==> config.mk <==
export PLATFORM = asap7
export DESIGN_NAME = waterfall_sched_flat
export DESIGN_NICKNAME = d
export VERILOG_FILES = /design/src/rtl/waterfall_sched_if.sv /design/src/rtl/waterfall_sched.sv /design/src/flat_wrapper.sv
export SDC_FILE = /design/constraint.sdc
export NUM_CORES = 1
export LEC_CHECK = 0
export CAP_MARGIN = 40
export CORE_MARGIN = 2.5
export CORE_UTILIZATION = 40
export CORNER = BC
export CTS_CLUSTER_DIAMETER = 20
export DETAILED_ROUTE_END_ITERATION = 10
export DONT_BUFFER_PORTS = 1
export PLACE_DENSITY_LB_ADDON = 0.12
export SKIP_LAST_GASP = 1
export SLEW_MARGIN = 40
export SYNTH_ARGS = -nofsm -noshare
export SYNTH_HDL_FRONTEND = slang
export SYNTH_SLANG_ARGS = --single-unit
==> constraint.sdc <==
# times in ps, capacitances in fF
create_clock -name clk -period 405 [get_ports clk]
set_input_delay 121.5 -clock clk [delete_from_list [all_inputs] [get_ports clk]]
set_output_delay 121.5 -clock clk [all_outputs]
set_load 1 [all_outputs]
==> src/rtl/waterfall_sched_if.sv <==
// Spectrum stream handshake into the waterfall scheduler.
interface waterfall_sched_if;
   logic       i_s_valid;
   logic [7:0] i_s_data;
   logic       i_s_last;
   logic       o_s_ready;

   modport master (output i_s_valid, i_s_data, i_s_last, input o_s_ready);
   modport slave  (input i_s_valid, i_s_data, i_s_last, output o_s_ready);
endinterface

==> src/rtl/waterfall_sched.sv <==
// Waterfall scheduler: decimates incoming spectra, writes kept spectra as
// lines into a circular waterfall RAM, and generates the display read address
// walking from the newest line downwards.
module waterfall_sched #(
   parameter int unsigned LINE_LEN  = 512,
   parameter int unsigned NUM_LINES = 256
) (
   input  logic                                            clk,
   input  logic                                            rst,
   waterfall_sched_if.slave                                s,
   input  logic [3:0]                                      i_decim,
   output logic                                            o_wr_en,
   output logic [$clog2(LINE_LEN)+$clog2(NUM_LINES)-1:0]   o_wr_addr,
   output logic [7:0]                                      o_wr_data,
   input  logic                                            i_wf_sync,
   input  logic                                            i_line_adv,
   input  logic [9:0]                                      i_x,
   output logic [$clog2(LINE_LEN)+$clog2(NUM_LINES)-1:0]   o_rd_addr,
   output logic [$clog2(NUM_LINES)-1:0]                    o_head,
   output logic                                            o_err_short,
   output logic                                            o_err_long
);

   localparam int unsigned LB = $clog2(LINE_LEN);
   localparam int unsigned HB = $clog2(NUM_LINES);
   localparam int unsigned AW = LB + HB;

   typedef enum logic [1:0] {IDLE, WRITE, DROP, COMMIT} state_t;

   state_t         state_q, state_d;
   logic [LB:0]    bin_q, bin_d;      // saturates at LINE_LEN (top bit = overlong)
   logic [3:0]     dcnt_q, dcnt_d;
   logic [3:0]     dmax_q, dmax_d;
   logic [HB-1:0]  head_q, head_d;
   logic           ready_q;
   logic           wr_en_q, wr_en_d;
   logic [AW-1:0]  wr_addr_q, wr_addr_d;
   logic [7:0]     wr_data_q, wr_data_d;
   logic           err_s_q, err_s_d;
   logic           err_l_q, err_l_d;

   logic           sync_q;
   logic [HB-1:0]  rd_line_q;
   logic [AW-1:0]  rd_addr_q;

   logic           beat;
   logic [LB:0]    cur_bin;
   logic [LB:0]    bin_inc;
   logic [3:0]     dec_sample;
   logic [3:0]     eff_max;
   logic [4:0]     dcnt_inc;
   logic [3:0]     dcnt_adv;
   logic           keep_beat;
   logic [LB-1:0]  col;

   assign beat       = s.i_s_valid & ready_q;
   assign dec_sample = (i_decim == 4'd0) ? 4'd1 : i_decim;
   assign col        = LB'(i_x);

   // Write FSM next state, RAM write port and error pulses.
   always_comb begin
      state_d   = state_q;
      bin_d     = bin_q;
      dcnt_d    = dcnt_q;
      dmax_d    = dmax_q;
      head_d    = head_q;
      wr_en_d   = 1'b0;
      wr_addr_d = wr_addr_q;
      wr_data_d = wr_data_q;
      err_s_d   = 1'b0;
      err_l_d   = 1'b0;
      keep_beat = 1'b0;

      // The beat accepted in IDLE is bin 0 of a new spectrum.
      cur_bin  = (state_q == IDLE) ? '0 : bin_q;
      bin_inc  = cur_bin[LB] ? cur_bin : cur_bin + (LB+1)'(1);
      // The decimation ratio is sampled on the first beat, so a spectrum that
      // also ends on that beat must use the live input rather than dmax_q.
      eff_max  = (state_q == IDLE) ? dec_sample : dmax_q;
      dcnt_inc = {1'b0, dcnt_q} + 5'd1;
      dcnt_adv = (dcnt_inc >= {1'b0, eff_max}) ? '0 : dcnt_inc[3:0];

      case (state_q)
         IDLE, WRITE: begin
            if (beat) begin
               if (state_q == IDLE) dmax_d = dec_sample;
               keep_beat = (state_q == WRITE) || (dcnt_q == 4'd0);
               if (keep_beat) begin
                  if (!cur_bin[LB]) begin
                     wr_en_d   = 1'b1;
                     wr_addr_d = {head_q, cur_bin[LB-1:0]};
                     wr_data_d = s.i_s_data;
                  end
                  bin_d = bin_inc;
                  if (s.i_s_last) begin
                     dcnt_d = dcnt_adv;
                     if (cur_bin < (LB+1)'(LINE_LEN - 1)) begin
                        err_s_d = 1'b1;
                        state_d = IDLE;
                     end else begin
                        err_l_d = cur_bin[LB];
                        state_d = COMMIT;
                     end
                  end else begin
                     state_d = WRITE;
                  end
               end else if (s.i_s_last) begin
                  dcnt_d  = dcnt_adv;
                  state_d = IDLE;
               end else begin
                  state_d = DROP;
               end
            end
         end
         DROP: begin
            if (beat && s.i_s_last) begin
               dcnt_d  = dcnt_adv;
               state_d = IDLE;
            end
         end
         COMMIT: begin
            head_d  = head_q + HB'(1);
            state_d = IDLE;
         end
         default: state_d = IDLE;
      endcase
   end

   // Write-side state registers; ready is registered so it stays low in reset.
   always_ff @(posedge clk or posedge rst) begin
      if (rst) begin
         state_q   <= IDLE;
         bin_q     <= '0;
         dcnt_q    <= '0;
         dmax_q    <= 4'd1;
         head_q    <= '0;
         ready_q   <= 1'b0;
         wr_en_q   <= 1'b0;
         wr_addr_q <= '0;
         wr_data_q <= '0;
         err_s_q   <= 1'b0;
         err_l_q   <= 1'b0;
      end else begin
         state_q   <= state_d;
         bin_q     <= bin_d;
         dcnt_q    <= dcnt_d;
         dmax_q    <= dmax_d;
         head_q    <= head_d;
         ready_q   <= (state_d != COMMIT);
         wr_en_q   <= wr_en_d;
         wr_addr_q <= wr_addr_d;
         wr_data_q <= wr_data_d;
         err_s_q   <= err_s_d;
         err_l_q   <= err_l_d;
      end
   end

   // Reader: latch newest line on frame sync edge, step down per video line.
   always_ff @(posedge clk or posedge rst) begin
      if (rst) begin
         sync_q    <= 1'b0;
         rd_line_q <= '1;
         rd_addr_q <= '0;
      end else begin
         sync_q    <= i_wf_sync;
         if (i_wf_sync && !sync_q) begin
            rd_line_q <= head_q - HB'(1);
         end else if (i_line_adv) begin
            rd_line_q <= rd_line_q - HB'(1);
         end
         rd_addr_q <= {rd_line_q, col};
      end
   end

   assign s.o_s_ready  = ready_q;
   assign o_wr_en      = wr_en_q;
   assign o_wr_addr    = wr_addr_q;
   assign o_wr_data    = wr_data_q;
   assign o_rd_addr    = rd_addr_q;
   assign o_head       = head_q;
   assign o_err_short  = err_s_q;
   assign o_err_long   = err_l_q;

endmodule

==> src/flat_wrapper.sv <==
// flat-port wrapper written by rule: the top's interface ports become plain ports
module waterfall_sched_flat 
#(
   parameter int unsigned LINE_LEN  = 512,
   parameter int unsigned NUM_LINES = 256
)
  (clk, rst, i_decim, o_wr_en, o_wr_addr, o_wr_data, i_wf_sync, i_line_adv, i_x, o_rd_addr, o_head, o_err_short, o_err_long, s_i_s_valid, s_i_s_data, s_i_s_last, s_o_s_ready);
  waterfall_sched_if s_i ();
  input  logic clk;
  input  logic rst;
  input  logic [3:0] i_decim;
  output logic o_wr_en;
  output logic [$clog2(LINE_LEN)+$clog2(NUM_LINES)-1:0] o_wr_addr;
  output logic [7:0] o_wr_data;
  input  logic i_wf_sync;
  input  logic i_line_adv;
  input  logic [9:0] i_x;
  output logic [$clog2(LINE_LEN)+$clog2(NUM_LINES)-1:0] o_rd_addr;
  output logic [$clog2(NUM_LINES)-1:0] o_head;
  output logic o_err_short;
  output logic o_err_long;
  input wire logic [$bits(s_i.i_s_valid)-1:0] s_i_s_valid;
  input wire logic [$bits(s_i.i_s_data)-1:0] s_i_s_data;
  input wire logic [$bits(s_i.i_s_last)-1:0] s_i_s_last;
  output wire logic [$bits(s_i.o_s_ready)-1:0] s_o_s_ready;
  assign s_i.i_s_valid = s_i_s_valid;
  assign s_i.i_s_data = s_i_s_data;
  assign s_i.i_s_last = s_i_s_last;
  assign s_o_s_ready = s_i.o_s_ready;
  waterfall_sched #(.LINE_LEN(LINE_LEN), .NUM_LINES(NUM_LINES)) u_core (.clk(clk), .rst(rst), .s(s_i), .i_decim(i_decim), .o_wr_en(o_wr_en), .o_wr_addr(o_wr_addr), .o_wr_data(o_wr_data), .i_wf_sync(i_wf_sync), .i_line_adv(i_line_adv), .i_x(i_x), .o_rd_addr(o_rd_addr), .o_head(o_head), .o_err_short(o_err_short), .o_err_long(o_err_long));
endmodule
After elaboration in Yosys (flattened, before gate mapping)

Index checks and enable logic that the tools add are counted.

Reduce and logical (&&, ||, !) cells: 14
Bitwise gates (word level): 2
Eq/ne operators: 7
Magnitude comparators: 2
Multiplexer cells: 32
Add/sub/neg operators: 5

Operators by type and width:

| kind                                                                          | count |
|---|---|
| 4-bit two-way mux                                                             | 6 |
| 10-bit two-way mux                                                            | 2 |
| 8-bit two-way mux                                                             | 2 |
| 8-bit by 1-bit subtractor with 8-bit output, second input constant            | 2 |
| 1-bit two-way mux                                                             | 14 |
| 2-bit two-way mux                                                             | 6 |
| 10-bit by 1-bit adder with 10-bit output, second input constant               | 1 |
| 10-bit by 9-bit less-than comparator with 1-bit output, second input constant | 1 |
| 8-bit by 1-bit adder with 8-bit output, second input constant                 | 1 |
| 4-bit zero test                                                               | 2 |
| 4-bit one-hot mux with 2 select lines                                         | 1 |
| 4-bit AND reduction                                                           | 2 |
| 2-bit one-hot mux with 3 select lines                                         | 1 |
| 4-bit by 1-bit adder with 5-bit output, second input constant                 | 1 |
| 5-bit by 4-bit >= comparator with 1-bit output                                | 1 |
| 2-bit equality test, second input constant                                    | 2 |
| 2-bit by 1-bit inequality test with 1-bit output, second input constant       | 2 |
| 2-bit inequality test, second input constant                                  | 2 |
| 2-bit nonzero test                                                            | 2 |
| 3-bit AND reduction                                                           | 1 |
| 2-bit by 1-bit equality test with 1-bit output, second input constant         | 1 |
| 1-bit logical AND                                                             | 2 |
| 2-bit zero test                                                               | 1 |
| 2-bit AND reduction                                                           | 1 |
| other kinds (5)                                                               | 5 |

Logic and storage cells: 76
Input bits: 28
Register bits after elaboration: 83
Output and inout port bits: 54

Logic depth before layout (Yosys ltp)

Gate-level depths: netlist of the first run.

Depth in word-level cells: 9
Gate-level depth with buffers: 10

Worst setup path before layout of the first run

No wires, ideal clock.

Path kind: input -> register
Start point: in i_wf_sync
End point: reg u_core.rd_line_q[7]
Path buffers: 1
Data required time: 390.2 ps
Stages: 7
Path slack: 112.9 ps
Arrival time: 277.3 ps
Setup time: 14.8 ps
Path through: BUFx2 AND4x1 AO21x1 AND5x1 AND3x1 XNOR2x2 AO21x1

Longest elaborated chain between the ends: 2
Elaborated cells between the ends (all ways): 3
Those cells by class: mux (1); reduce/logical (2)

RTL lines:

| item                                                           | line                   | RTL |
|---|---|---|
| start, declared                                                | flat_wrapper.sv:15     | `input logic i_wf_sync;` |
| 1-bit logical AND *                                            | waterfall_sched.sv:166 | `if (i_wf_sync && !sync_q) begin` |
| 8-bit two-way mux / 2-bit nonzero test (equally long branches) | --                     |  |
| end signal, assigned                                           | waterfall_sched.sv:167 | `rd_line_q <= head_q - HB'(1);` |
| end signal, assigned                                           | waterfall_sched.sv:169 | `rd_line_q <= rd_line_q - HB'(1);` |
| end, declared                                                  | waterfall_sched.sv:43  | `logic [HB-1:0] rd_line_q;` |

Mark *: on every way between the ends. The rest lies on a longest branch, timed or not.
A chain may end at the register's enable or synchronous reset.

Final worst setup path of the first run

Start point: reg u_core.state_q[0]
End point: reg u_core.wr_addr_q[15], in the netlist u_core.o_wr_addr[15]

Longest elaborated chain between the ends: 4
Elaborated cells between the ends (all ways): 7
Those cells by class: eq/ne (1); mux (1); bitwise (1); reduce/logical (4)

RTL lines:

| item                            | line                                         | RTL |
|---|---|---|
| start, declared                 | waterfall_sched.sv:30                        | `state_t state_q, state_d;` |
| start signal, assigned          | waterfall_sched.sv:144                       | `state_q <= state_d;` |
| 2-bit zero test                 | waterfall_sched.sv:75, waterfall_sched.sv:83 |  |
| 10-bit two-way mux              | waterfall_sched.sv:75                        | `cur_bin = (state_q == IDLE) ? '0 : bin_q;` |
| 1-bit inverter (no line)        | --                                           |  |
| 4-bit AND reduction (no line) * | --                                           |  |
| end signal, assigned            | waterfall_sched.sv:151                       | `wr_addr_q <= wr_addr_d;` |
| end, declared                   | waterfall_sched.sv:37                        | `logic [AW-1:0] wr_addr_q, wr_addr_d;` |

Marks and branches as above.

==> impl_metrics.csv, run 1 <==
group,metric,value,unit
synth,netlist_area,58.5,um^2
critical_path,endpoint_kind,"flop",
critical_path,startpoint,"u_core.state_q[0]$_DFF_PP0_",
clock_tree,clkSlewWorstSetupHoldPaths,19,ps
critical_path,timing.rr.start,"u_core.state_q[0]$_DFF_PP0_",
timing,tightest_slew,129,ps
power,p_leak,29.1,nW
placement,dp_cells,554,
timing,maxSlewHeadroom,0.595,
cells_and_area,area_growth,12.7,%
clock_tree,cts_setup_buffers,0,
synth,synthArstFlopShare,1.00,
synth,synth.yosys.warnings,1,
critical_path,critPathCapture,"u_core.o_wr_addr[15]$_DFFE_PP0P_",
clock_tree,cts_tree,"built",
timing,period_needed,300,ps
global_route,grt_max_degree,51,
status,outcome,"finished clean",
floorplan,start_util,0.409,
cells_and_area,stdcell_area,65.9,um^2
drt,wire_per_inst,2.07,um
cells_and_area,diodes,0,
clock_tree,root_buffer,"BUFx4",
synth,yosysUniqueCellTypes,34,
timing,slew_violations,0,
clock_tree,clkSinkCount,83,
min_path,hp-class,"flop to flop",
power,switchingPower,0.000439,W
floorplan,core,143,um^2
power,seqPwrFrac,0.437,
cells_and_area,drive_gt1_frac,0.219,
synth,netlist_instances,396,
global_route,grt_use_total,0.0496,
drt,first_iter_violations,93,
synth,yosysTopAreaCell,"DFFASRHQNx1",
timing,rsz0062_at_grt,"false",
cells_and_area,fin_nets,507,
clock_tree,clock_latency,49,ps
synth,synth_seq_cells,83,
timing,setup_tns,0,ps
synth,synth_compound_area_frac,0.175,
placement,place.gp.congestion,0.527,
drt,drc,0,
timing,setup-violations-final,0,
placement,io_buffer_count,0,
floorplan,dieHeight,17.1,um
drt,antenna_left,0,
timing,finalCritPeriodShare,0.742,
floorplan,die-area,292,um^2
timing,finalHoldViolations,0,
critical_path,rr_worst_depth,8,
global_route,grt_pass1_wl,1810,um
cells_and_area,fin_cells,572,
flow_run,cap_violations,0,
power,peakVddDrop,0.00302,V
drt,via_count,3596,
floorplan,io_pins,82,
synth,avgSynthCellArea,0.148,um^2
critical_path,path_max_fanout,34,
critical_path,arrival,335,ps
timing,clock.fmax,3330,MHz
drt,first_pass_iters,4,
cells_and_area,nFillCells,782,
placement,dp_hpwl,888,um
synth,synth_top_area_share,0.538,
clock_tree,cts_inserted_buffers,9,
critical_path,worstSetupStartpointType,"flop",
drt,drt_wl_total,1180,um
synth,synth_top_flop_cell,"DFFASRHQNx1",
clock_tree,h-tree-depth,3,
power,power_per_cell_area,17700,nW/um^2
timing,fin_skew,3.59,ps
power,power.total,0.00117,W
synth,ys_seq_area_frac,0.538,
clock_tree,cts_repair_resize_count,0,
global_route,overflow,0,
global_route,grt_pass1_vias,3364,
critical_path,r2r_end,"u_core.o_wr_addr[15]$_DFFE_PP0P_",
synth,synth-xor-area-share,0.0439,
placement,placed_cell_area,63.7,um^2
power,power_frac_comb,0.397,
synth,synthAdderAreaFrac,0.00224,
synth,synth_comb_area_leader,"compound AO/OA/AOI/OAI gates",
clock_tree,clockBufferDepth,2,
clock_tree,ctsHoldBuffers,0,
floorplan,rows,44,
synth,synth_area_leaders,"DFFASRHQNx1 54%, INVx1 6.0%, OA21x2 5.4%, AO21x1 4.6%, XNOR2x2 4.1%",
power,pwr-share-clk,0.166,
drt,avgViaCountPerCell,6.29,
floorplan,die_w,17.1,um
critical_path,path_class,"flop to flop",
power,power.internal,0.000728,W
power,netSwitchingFraction,0.376,
synth,synth_simple_gate_area_share,0.158,
critical_path,worstPathRequired,440,ps
critical_path,r2r_slack,105,ps
## cell usage after synthesis (2+ instances only)
cell type / n
AND4x1: 4
AND3x1: 17
XNOR2x2: 15
OA21x2: 31
OA211x2: 6
OR2x2: 10
AND2x2: 11
OR3x2: 2
OR3x1: 18
DFFASRHQNx1: 83
BUFx3: 3
NAND2x1: 22
AO21x1: 31
NOR2x1: 8
BUFx2: 12
AOI21x1: 6
OAI21x1: 14
OR5x1: 2
INVx1: 80
OR4x1: 3
OAI22x1: 3
NOR3x1: 2
AO32x1: 2
## per-stage QoR
step | hold WS (ps) | worst slack, ps | utilization
after floorplan | 35.5 | 56.5 | -
after global placement | 37.1 | 87.8 | 0.445
after detailed placement | 37.6 | 87.7 | 0.445
after CTS | 38.0 | 111 | 0.457
after global routing | 39.1 | 92.0 | 0.461
final | 37.5 | 105 | 0.461
## how the worst min path moves through the flow
stage	from	to	slack, ps	cells after the start
after detailed placement	u_core.rd_line_q[3]$_DFFE_PP1P_	u_core.o_rd_addr[12]$_DFF_PP0_	38	1
after CTS	u_core.rd_line_q[7]$_DFFE_PP1P_	u_core.o_rd_addr[16]$_DFF_PP0_	38	1
after global routing	u_core.rd_line_q[7]$_DFFE_PP1P_	u_core.o_rd_addr[16]$_DFF_PP0_	39	1
after floorplan	u_core.rd_line_q[2]$_DFFE_PP1P_	u_core.o_rd_addr[11]$_DFF_PP0_	35	1
final	u_core.rd_line_q[7]$_DFFE_PP1P_	u_core.o_rd_addr[16]$_DFF_PP0_	38	1
after global placement	u_core.rd_line_q[2]$_DFFE_PP1P_	u_core.o_rd_addr[11]$_DFF_PP0_	37	1
## routing by layer
layer / vias to the layer above / global-route usage / routed length, um
M1: 1356 / - / -
M2: 2017 / 0.105 / 448
M3: 176 / 0.0874 / 518
M4: 47 / 0.0288 / 156
M5: 0 / 0.0240 / 61
M6: 0 / 0 / 0
M7: - / 0 / 0
## critical path, stage by stage, from the launching register on
cell and delay (ps):
DFFASRHQNx1 70, INVx1 22, AO32x1 39, NAND2x1 15, BUFx3 24, AO21x1 19, INVx2 35, NAND2x1 22
OA21x2 18
## registers in the layout, indices dropped and copies added (netlist names)
signal / flops
u_core.bin_q: 10
u_core.dcnt_q: 4
u_core.dmax_q: 4
u_core.o_err_long: 1
u_core.o_err_short: 1
u_core.o_head: 8
u_core.o_rd_addr: 17
u_core.o_wr_addr: 17
u_core.o_wr_data: 8
u_core.o_wr_en: 1
u_core.rd_line_q: 8
u_core.s.o_s_ready: 1
u_core.state_q: 2
u_core.sync_q: 1
## cells in the final DEF, fill, tap and decap left out, types with 2 or more instances in the layout
cell type and count:
AO32x1 2, OR4x1 3, OR2x2 10, DFFASRHQNx1 83, AND2x2 11, BUFx3 4, OAI22x1 3, TIEHIx1 83
AND3x1 17, OAI21x1 14, AND4x1 4, INVx5 2, OR3x2 2, OR3x1 18, AOI21x1 6, INVx1 79
INVx2 2, NAND2x1 22, BUFx12f 2, BUFx4 9, OA21x2 31, INVx3 2, OA211x2 6, XNOR2x2 15
AO21x1 31, NOR2x1 8, OR5x1 2, NOR3x1 2
## power groups by stage
stage	clock network [W]	logic [W]	registers, W
after floorplan	0	0.000447	0.000497
after global placement	0	0.000464	0.000520
after detailed placement	0	0.000467	0.000521
after CTS	0.000198	0.000469	0.000512
after global routing	0.000208	0.000493	0.000518
final	0.000193	0.000463	0.000511
## logic make-up (layout without fill, tap and decap cells)
family	after synthesis	count (layout)
buf+inv	97	103
other cells	1	83
simple gates	101	101
fa+ha+maj	1	1
compound gates	97	97
xor+xnor	16	16
flops	83	83
## layout make-up
cell class              instances  area (um^2)  area share
clock buffers                  11         1.22      0.0186
clock inverters                 5        0.437     0.00664
inverters                      81         3.57      0.0542
multi-input cells             215         22.1       0.336
flip-flops and latches         83         31.5       0.477
well taps                      88         2.57      0.0389
tie cells                      83         3.63      0.0551
repair buffers                  6        0.875      0.0133
No activity file was read; power rests on OpenSTA's default activity.
==> inputs of run 2 (changes only) <==
Clock period 405 ps to 300 ps, I/O delays scaled along.
==> impl_metrics.csv, run 2 (synthesized netlist as in run 1, its figures left out) <==
group,metric,value,unit
floorplan,dieHeight,17.1,um
cells_and_area,fin_cells,573,
clock_tree,ctsHoldBuffers,0,
cells_and_area,area_growth,13.0,%
timing,finalCritPeriodShare,0.850,
floorplan,start_util,0.409,
cells_and_area,diodes,0,
cells_and_area,seq_area,31.5,um^2
clock_tree,clkSlewWorstSetupHoldPaths,21,ps
power,p_leak,28.9,nW
drt,wl_m4,129,um
critical_path,worstSetupStartpointType,"flop",
critical_path,critPathSlowestCell,"DFFASRHQNx1",
clock_tree,root_buffer,"BUFx4",
global_route,overflow,0,
flow_run,cap_violations,0,
drt,antenna_left,0,
timing,clock.fmax,3920,MHz
cells_and_area,nFillCells,783,
timing,finalHoldViolations,0,
drt,drt_wl_total,1180,um
timing,setup-violations-final,0,
floorplan,rows,44,
clock_tree,cts_repair_resize_count,0,
clock_tree,cts_setup_buffers,0,
cells_and_area,mostFrequentLayoutCells,"83 x DFFASRHQNx1, 83 x TIEHIx1, 79 x INVx1, 31 x AO21x1, 31 x OA21x2",
status,outcome,"finished clean",
power,power_per_cell_area,23900,nW/um^2
floorplan,core,143,um^2
global_route,grt_use_total,0.0495,
floorplan,die_w,17.1,um
drt,m2Wirelength,475,um
critical_path,critPathMaxStageDelay,69,ps
critical_path,arrival,293,ps
drt,via_count,3692,
floorplan,io_pins,82,
drt,first_iter_violations,76,
timing,rsz0062_at_grt,"false",
timing,period_needed,255,ps
critical_path,worstPathRequired,338,ps
clock_tree,cts_tree,"built",
timing,maxSlewHeadroom,0.617,
critical_path,endpoint_kind,"flop",
min_path,hp-class,"input port to flop",
timing,tightest_slew,122,ps
clock_tree,clkSinkCount,83,
clock_tree,clock_latency,49,ps
floorplan,die-area,292,um^2
timing,slew_violations,0,
drt,wire_per_inst,2.06,um
critical_path,crit_chain,"NAND2x1 > AO21x1 > AND5x1 > AND3x1 > XNOR2x2 > AO21x1",
cells_and_area,multi_input_area,22.1,um^2
placement,dp_cells,557,
drt,first_pass_iters,4,
clock_tree,cts_inserted_buffers,9,
drt,avgViaCountPerCell,6.44,
timing,setup_tns,0,ps
placement,io_buffer_count,0,
placement,place.gp.congestion,0.535,
global_route,grt_pass1_wl,1810,um
clock_tree,h-tree-depth,3,
critical_path,cpMostUsedCell,"AO21x1",
drt,drc,0,
global_route,grt_max_degree,39,
global_route,grt_pass1_vias,3394,
timing,fin_skew,3.49,ps
critical_path,crit_family,"simple AND/OR/NAND/NOR gates",
critical_path,cp_num_buf_inv,0,
cells_and_area,drive_gt1_frac,0.221,
drt,m3_length,518,um
power,peakVddDrop,0.00453,V
clock_tree,clockBufferDepth,2,
critical_path,path_max_fanout,11,
cells_and_area,fin_nets,508,
placement,dp_hpwl,884,um
critical_path,path_class,"flop to flop",
-- run 2: changes by cell type in the layout (fill, tap and decap cells not counted) --
cell / previous run / this run
BUFx12f: 2 / 0
BUFx3: 4 / 6
CKINVDCx5p33: 0 / 2
BUFx12: 1 / 0
BUFx2: 1 / 0
BUFx6f: 0 / 1
BUFx8: 0 / 1
INVx5: 2 / 1
-- run 2: per-stage QoR --
step            util  hold WS, ps  worst slack, ps  total power [W]  cell area (um^2)
3_5_place_dp   0.448         37.7             39.8          0.00134              64.0
2_1_floorplan      -         35.5             39.4          0.00127              62.1
3_3_place_gp   0.448         37.1             41.3          0.00133              64.0
6_report       0.462         26.5             44.9          0.00158              66.1
4_1_cts        0.462         24.7             46.1          0.00160              66.1
5_1_grt        0.462         22.9             37.0          0.00165              66.1
-- run 2: path summary, 6_finish.rpt --
| check | start | to | slack (ps) | cells after the start |
|---|---|---|---|---|
| setup / recovery | u_core.sync_q$_DFF_PP0_ | u_core.rd_line_q[7]$_DFFE_PP1P_ | 45 | 6 |
| hold / removal | i_x[4] | u_core.o_rd_addr[4]$_DFF_PP0_ | 27 | 0 |
| setup reg to reg | u_core.sync_q$_DFF_PP0_ | u_core.rd_line_q[7]$_DFFE_PP1P_ | 45 | 6 |
| hold reg to reg | u_core.rd_line_q[2]$_DFFE_PP1P_ | u_core.o_rd_addr[11]$_DFF_PP0_ | 37 | 1 |
| max in group asynchronous | rst | u_core.o_wr_data[5]$_DFFE_PP0P_ | 174 | 2 |
| min in group asynchronous | rst | u_core.o_err_short$_DFF_PP0_ | 42 | 1 |
-- run 2: report_power, final --
group | internal, W | switching, W | total, W
logic | 0.000309 | 0.000331 | 0.000640
clock network | 0.000102 | 0.000161 | 0.000263
registers | 0.000567 | 0.000111 | 0.000678
-- run 2: layout make-up --
class / count / area share
flip-flops and latches: 83 / 0.476
repair buffers: 7 / 0.0101
clock inverters: 6 / 0.0148
clock buffers: 10 / 0.0165
well taps: 88 / 0.0388
inverters: 81 / 0.0540
tie cells: 83 / 0.0549
multi-input cells: 215 / 0.335
-- run 2: routing by layer --
layer,share of wire,global-route usage
M7,0,0
M6,0,0
M5,0.046,0.0218
M4,0.11,0.0237
M3,0.44,0.0883
M2,0.40,0.110
==> inputs of run 3 (changes only) <==
Settings changed: PLACE_DENSITY_LB_ADDON 0.12 to default.
==> impl_metrics.csv, run 3 (synthesized netlist as in run 1, its figures left out) <==
group,metric,value,unit
clock_tree,clockBufferDepth,2,
drt,drc,0,
cells_and_area,nFillCells,776,
power,seqPwrFrac,0.428,
power,power_per_cell_area,23900,nW/um^2
drt,avgViaCountPerCell,6.48,
clock_tree,h-tree-depth,3,
placement,dp_hpwl,901,um
cells_and_area,fin_nets,509,
floorplan,start_util,0.409,
power,pwr-share-clk,0.166,
cells_and_area,area_growth,13.3,%
timing,fin_skew,3.56,ps
critical_path,worstPathRequired,337,ps
power,p_leak,29.0,nW
drt,antenna_left,0,
timing,period_needed,257,ps
timing,setup_tns,0,ps
global_route,overflow,0,
clock_tree,clkSinkCount,83,
timing,finalHoldViolations,0,
clock_tree,cts_inserted_buffers,9,
clock_tree,root_buffer,"BUFx4",
cells_and_area,fin_cells,574,
power,switchingPower,0.000616,W
drt,drt_wl_total,1190,um
global_route,grt_use_total,0.0499,
cells_and_area,seq_area,31.5,um^2
power,power.internal,0.000968,W
drt,first_pass_iters,4,
critical_path,path_class,"flop to flop",
global_route,grt_pass1_wl,1820,um
floorplan,io_pins,82,
power,power.total,0.00158,W
clock_tree,clock_latency,49,ps
global_route,grt_max_degree,33,
timing,finalCritPeriodShare,0.856,
clock_tree,clkSlewWorstSetupHoldPaths,23,ps
clock_tree,cts_repair_resize_count,0,
floorplan,die_w,17.1,um
global_route,grt_pass1_vias,3364,
cells_and_area,mostFrequentLayoutCells,"83 x DFFASRHQNx1, 83 x TIEHIx1, 79 x INVx1, 31 x AO21x1, 31 x OA21x2",
cells_and_area,diodes,0,
status,outcome,"finished clean",
clock_tree,cts_setup_buffers,0,
power,power_frac_comb,0.406,
cells_and_area,drive_gt1_frac,0.222,
critical_path,arrival,293,ps
drt,first_iter_violations,104,
critical_path,path_max_fanout,11,
power,netSwitchingFraction,0.389,
power,peakVddDrop,0.00468,V
floorplan,core,143,um^2
clock_tree,ctsHoldBuffers,0,
drt,wire_per_inst,2.07,um
cells_and_area,stdcell_area,66.2,um^2
timing,tightest_slew,126,ps
placement,io_buffer_count,0,
floorplan,rows,44,
placement,placed_cell_area,64.2,um^2
timing,timing.hold.ws,25.9,ps
critical_path,endpoint_kind,"flop",
timing,rsz0062_at_grt,"false",
placement,dp_cells,558,
floorplan,dieHeight,17.1,um
floorplan,die-area,292,um^2
timing,clock.fmax,3900,MHz
timing,slew_violations,0,
timing,maxSlewHeadroom,0.606,
critical_path,worstSetupStartpointType,"flop",
timing,setup-violations-final,0,
placement,place.gp.congestion,0.520,
drt,via_count,3718,
min_path,hp-class,"input port to flop",
flow_run,cap_violations,0,
clock_tree,cts_tree,"built",
cells_and_area,multi_input_area,22.1,um^2
==> run 3: cell count changes in the layout (fill, tap and decap cells not counted), sizes merged <==
cell | before | now
INV | 85 | 86
==> run 3: area by class of cell <==
class | instances | share of cell area
clock buffer | 9 | 0.0139
clock inverter | 7 | 0.0172
inverter | 81 | 0.0539
multi-input combinational | 215 | 0.334
sequential | 83 | 0.475
tap | 88 | 0.0387
tie | 83 | 0.0548
timing repair buffer | 8 | 0.0123
==> run 3: per-stage QoR <==
step	setup slack (ps)	utilization
4_1_cts	44.3	0.463
5_1_grt	36.6	0.463
2_1_floorplan	39.4	-
6_report	43.3	0.463
3_5_place_dp	39.4	0.449
3_3_place_gp	41.5	0.449
==> run 3: per-layer routing <==
layer  up-vias  global-route usage  wire [um]
M3         233              0.0903        529
M1        1360                   -          -
M7           -                   0          0
M6           0                   0          0
M4          49              0.0292        170
M5           0              0.0194         46
M2        2076               0.107        441
==> run 3: final timing paths <==
path / startpoint / endpoint / slack [ps] / cells past startpoint
hold reg to reg: u_core.rd_line_q[2]$_DFFE_PP1P_ / u_core.o_rd_addr[11]$_DFF_PP0_ / 37 / 1
hold / removal: i_x[3] / u_core.o_rd_addr[3]$_DFF_PP0_ / 26 / 0
setup reg to reg: u_core.sync_q$_DFF_PP0_ / u_core.rd_line_q[7]$_DFFE_PP1P_ / 43 / 6
setup / recovery: u_core.sync_q$_DFF_PP0_ / u_core.rd_line_q[7]$_DFFE_PP1P_ / 43 / 6
max in group asynchronous: rst / u_core.o_wr_data[1]$_DFFE_PP0P_ / 181 / 2
min in group asynchronous: rst / u_core.dmax_q[3]$_DFFE_PP0P_ / 47 / 1
==> run 3: power by group through the flow <==
stage                     Clock, W  Combinational (W)  Sequential (W)
after global placement           0           0.000644        0.000689
after global routing      0.000283           0.000681        0.000690
after floorplan                  0           0.000603        0.000669
after CTS                 0.000268           0.000652        0.000680
final                     0.000263           0.000643        0.000678
after detailed placement         0           0.000650        0.000692
==> run 3: worst max-delay path, cell delays in order (launching register included) <==
cell and delay (ps):
DFFASRHQNx1 69, NAND2x1 45, AO21x1 29, AND5x1 41, AND3x1 23, XNOR2x2 21
AO21x1 13
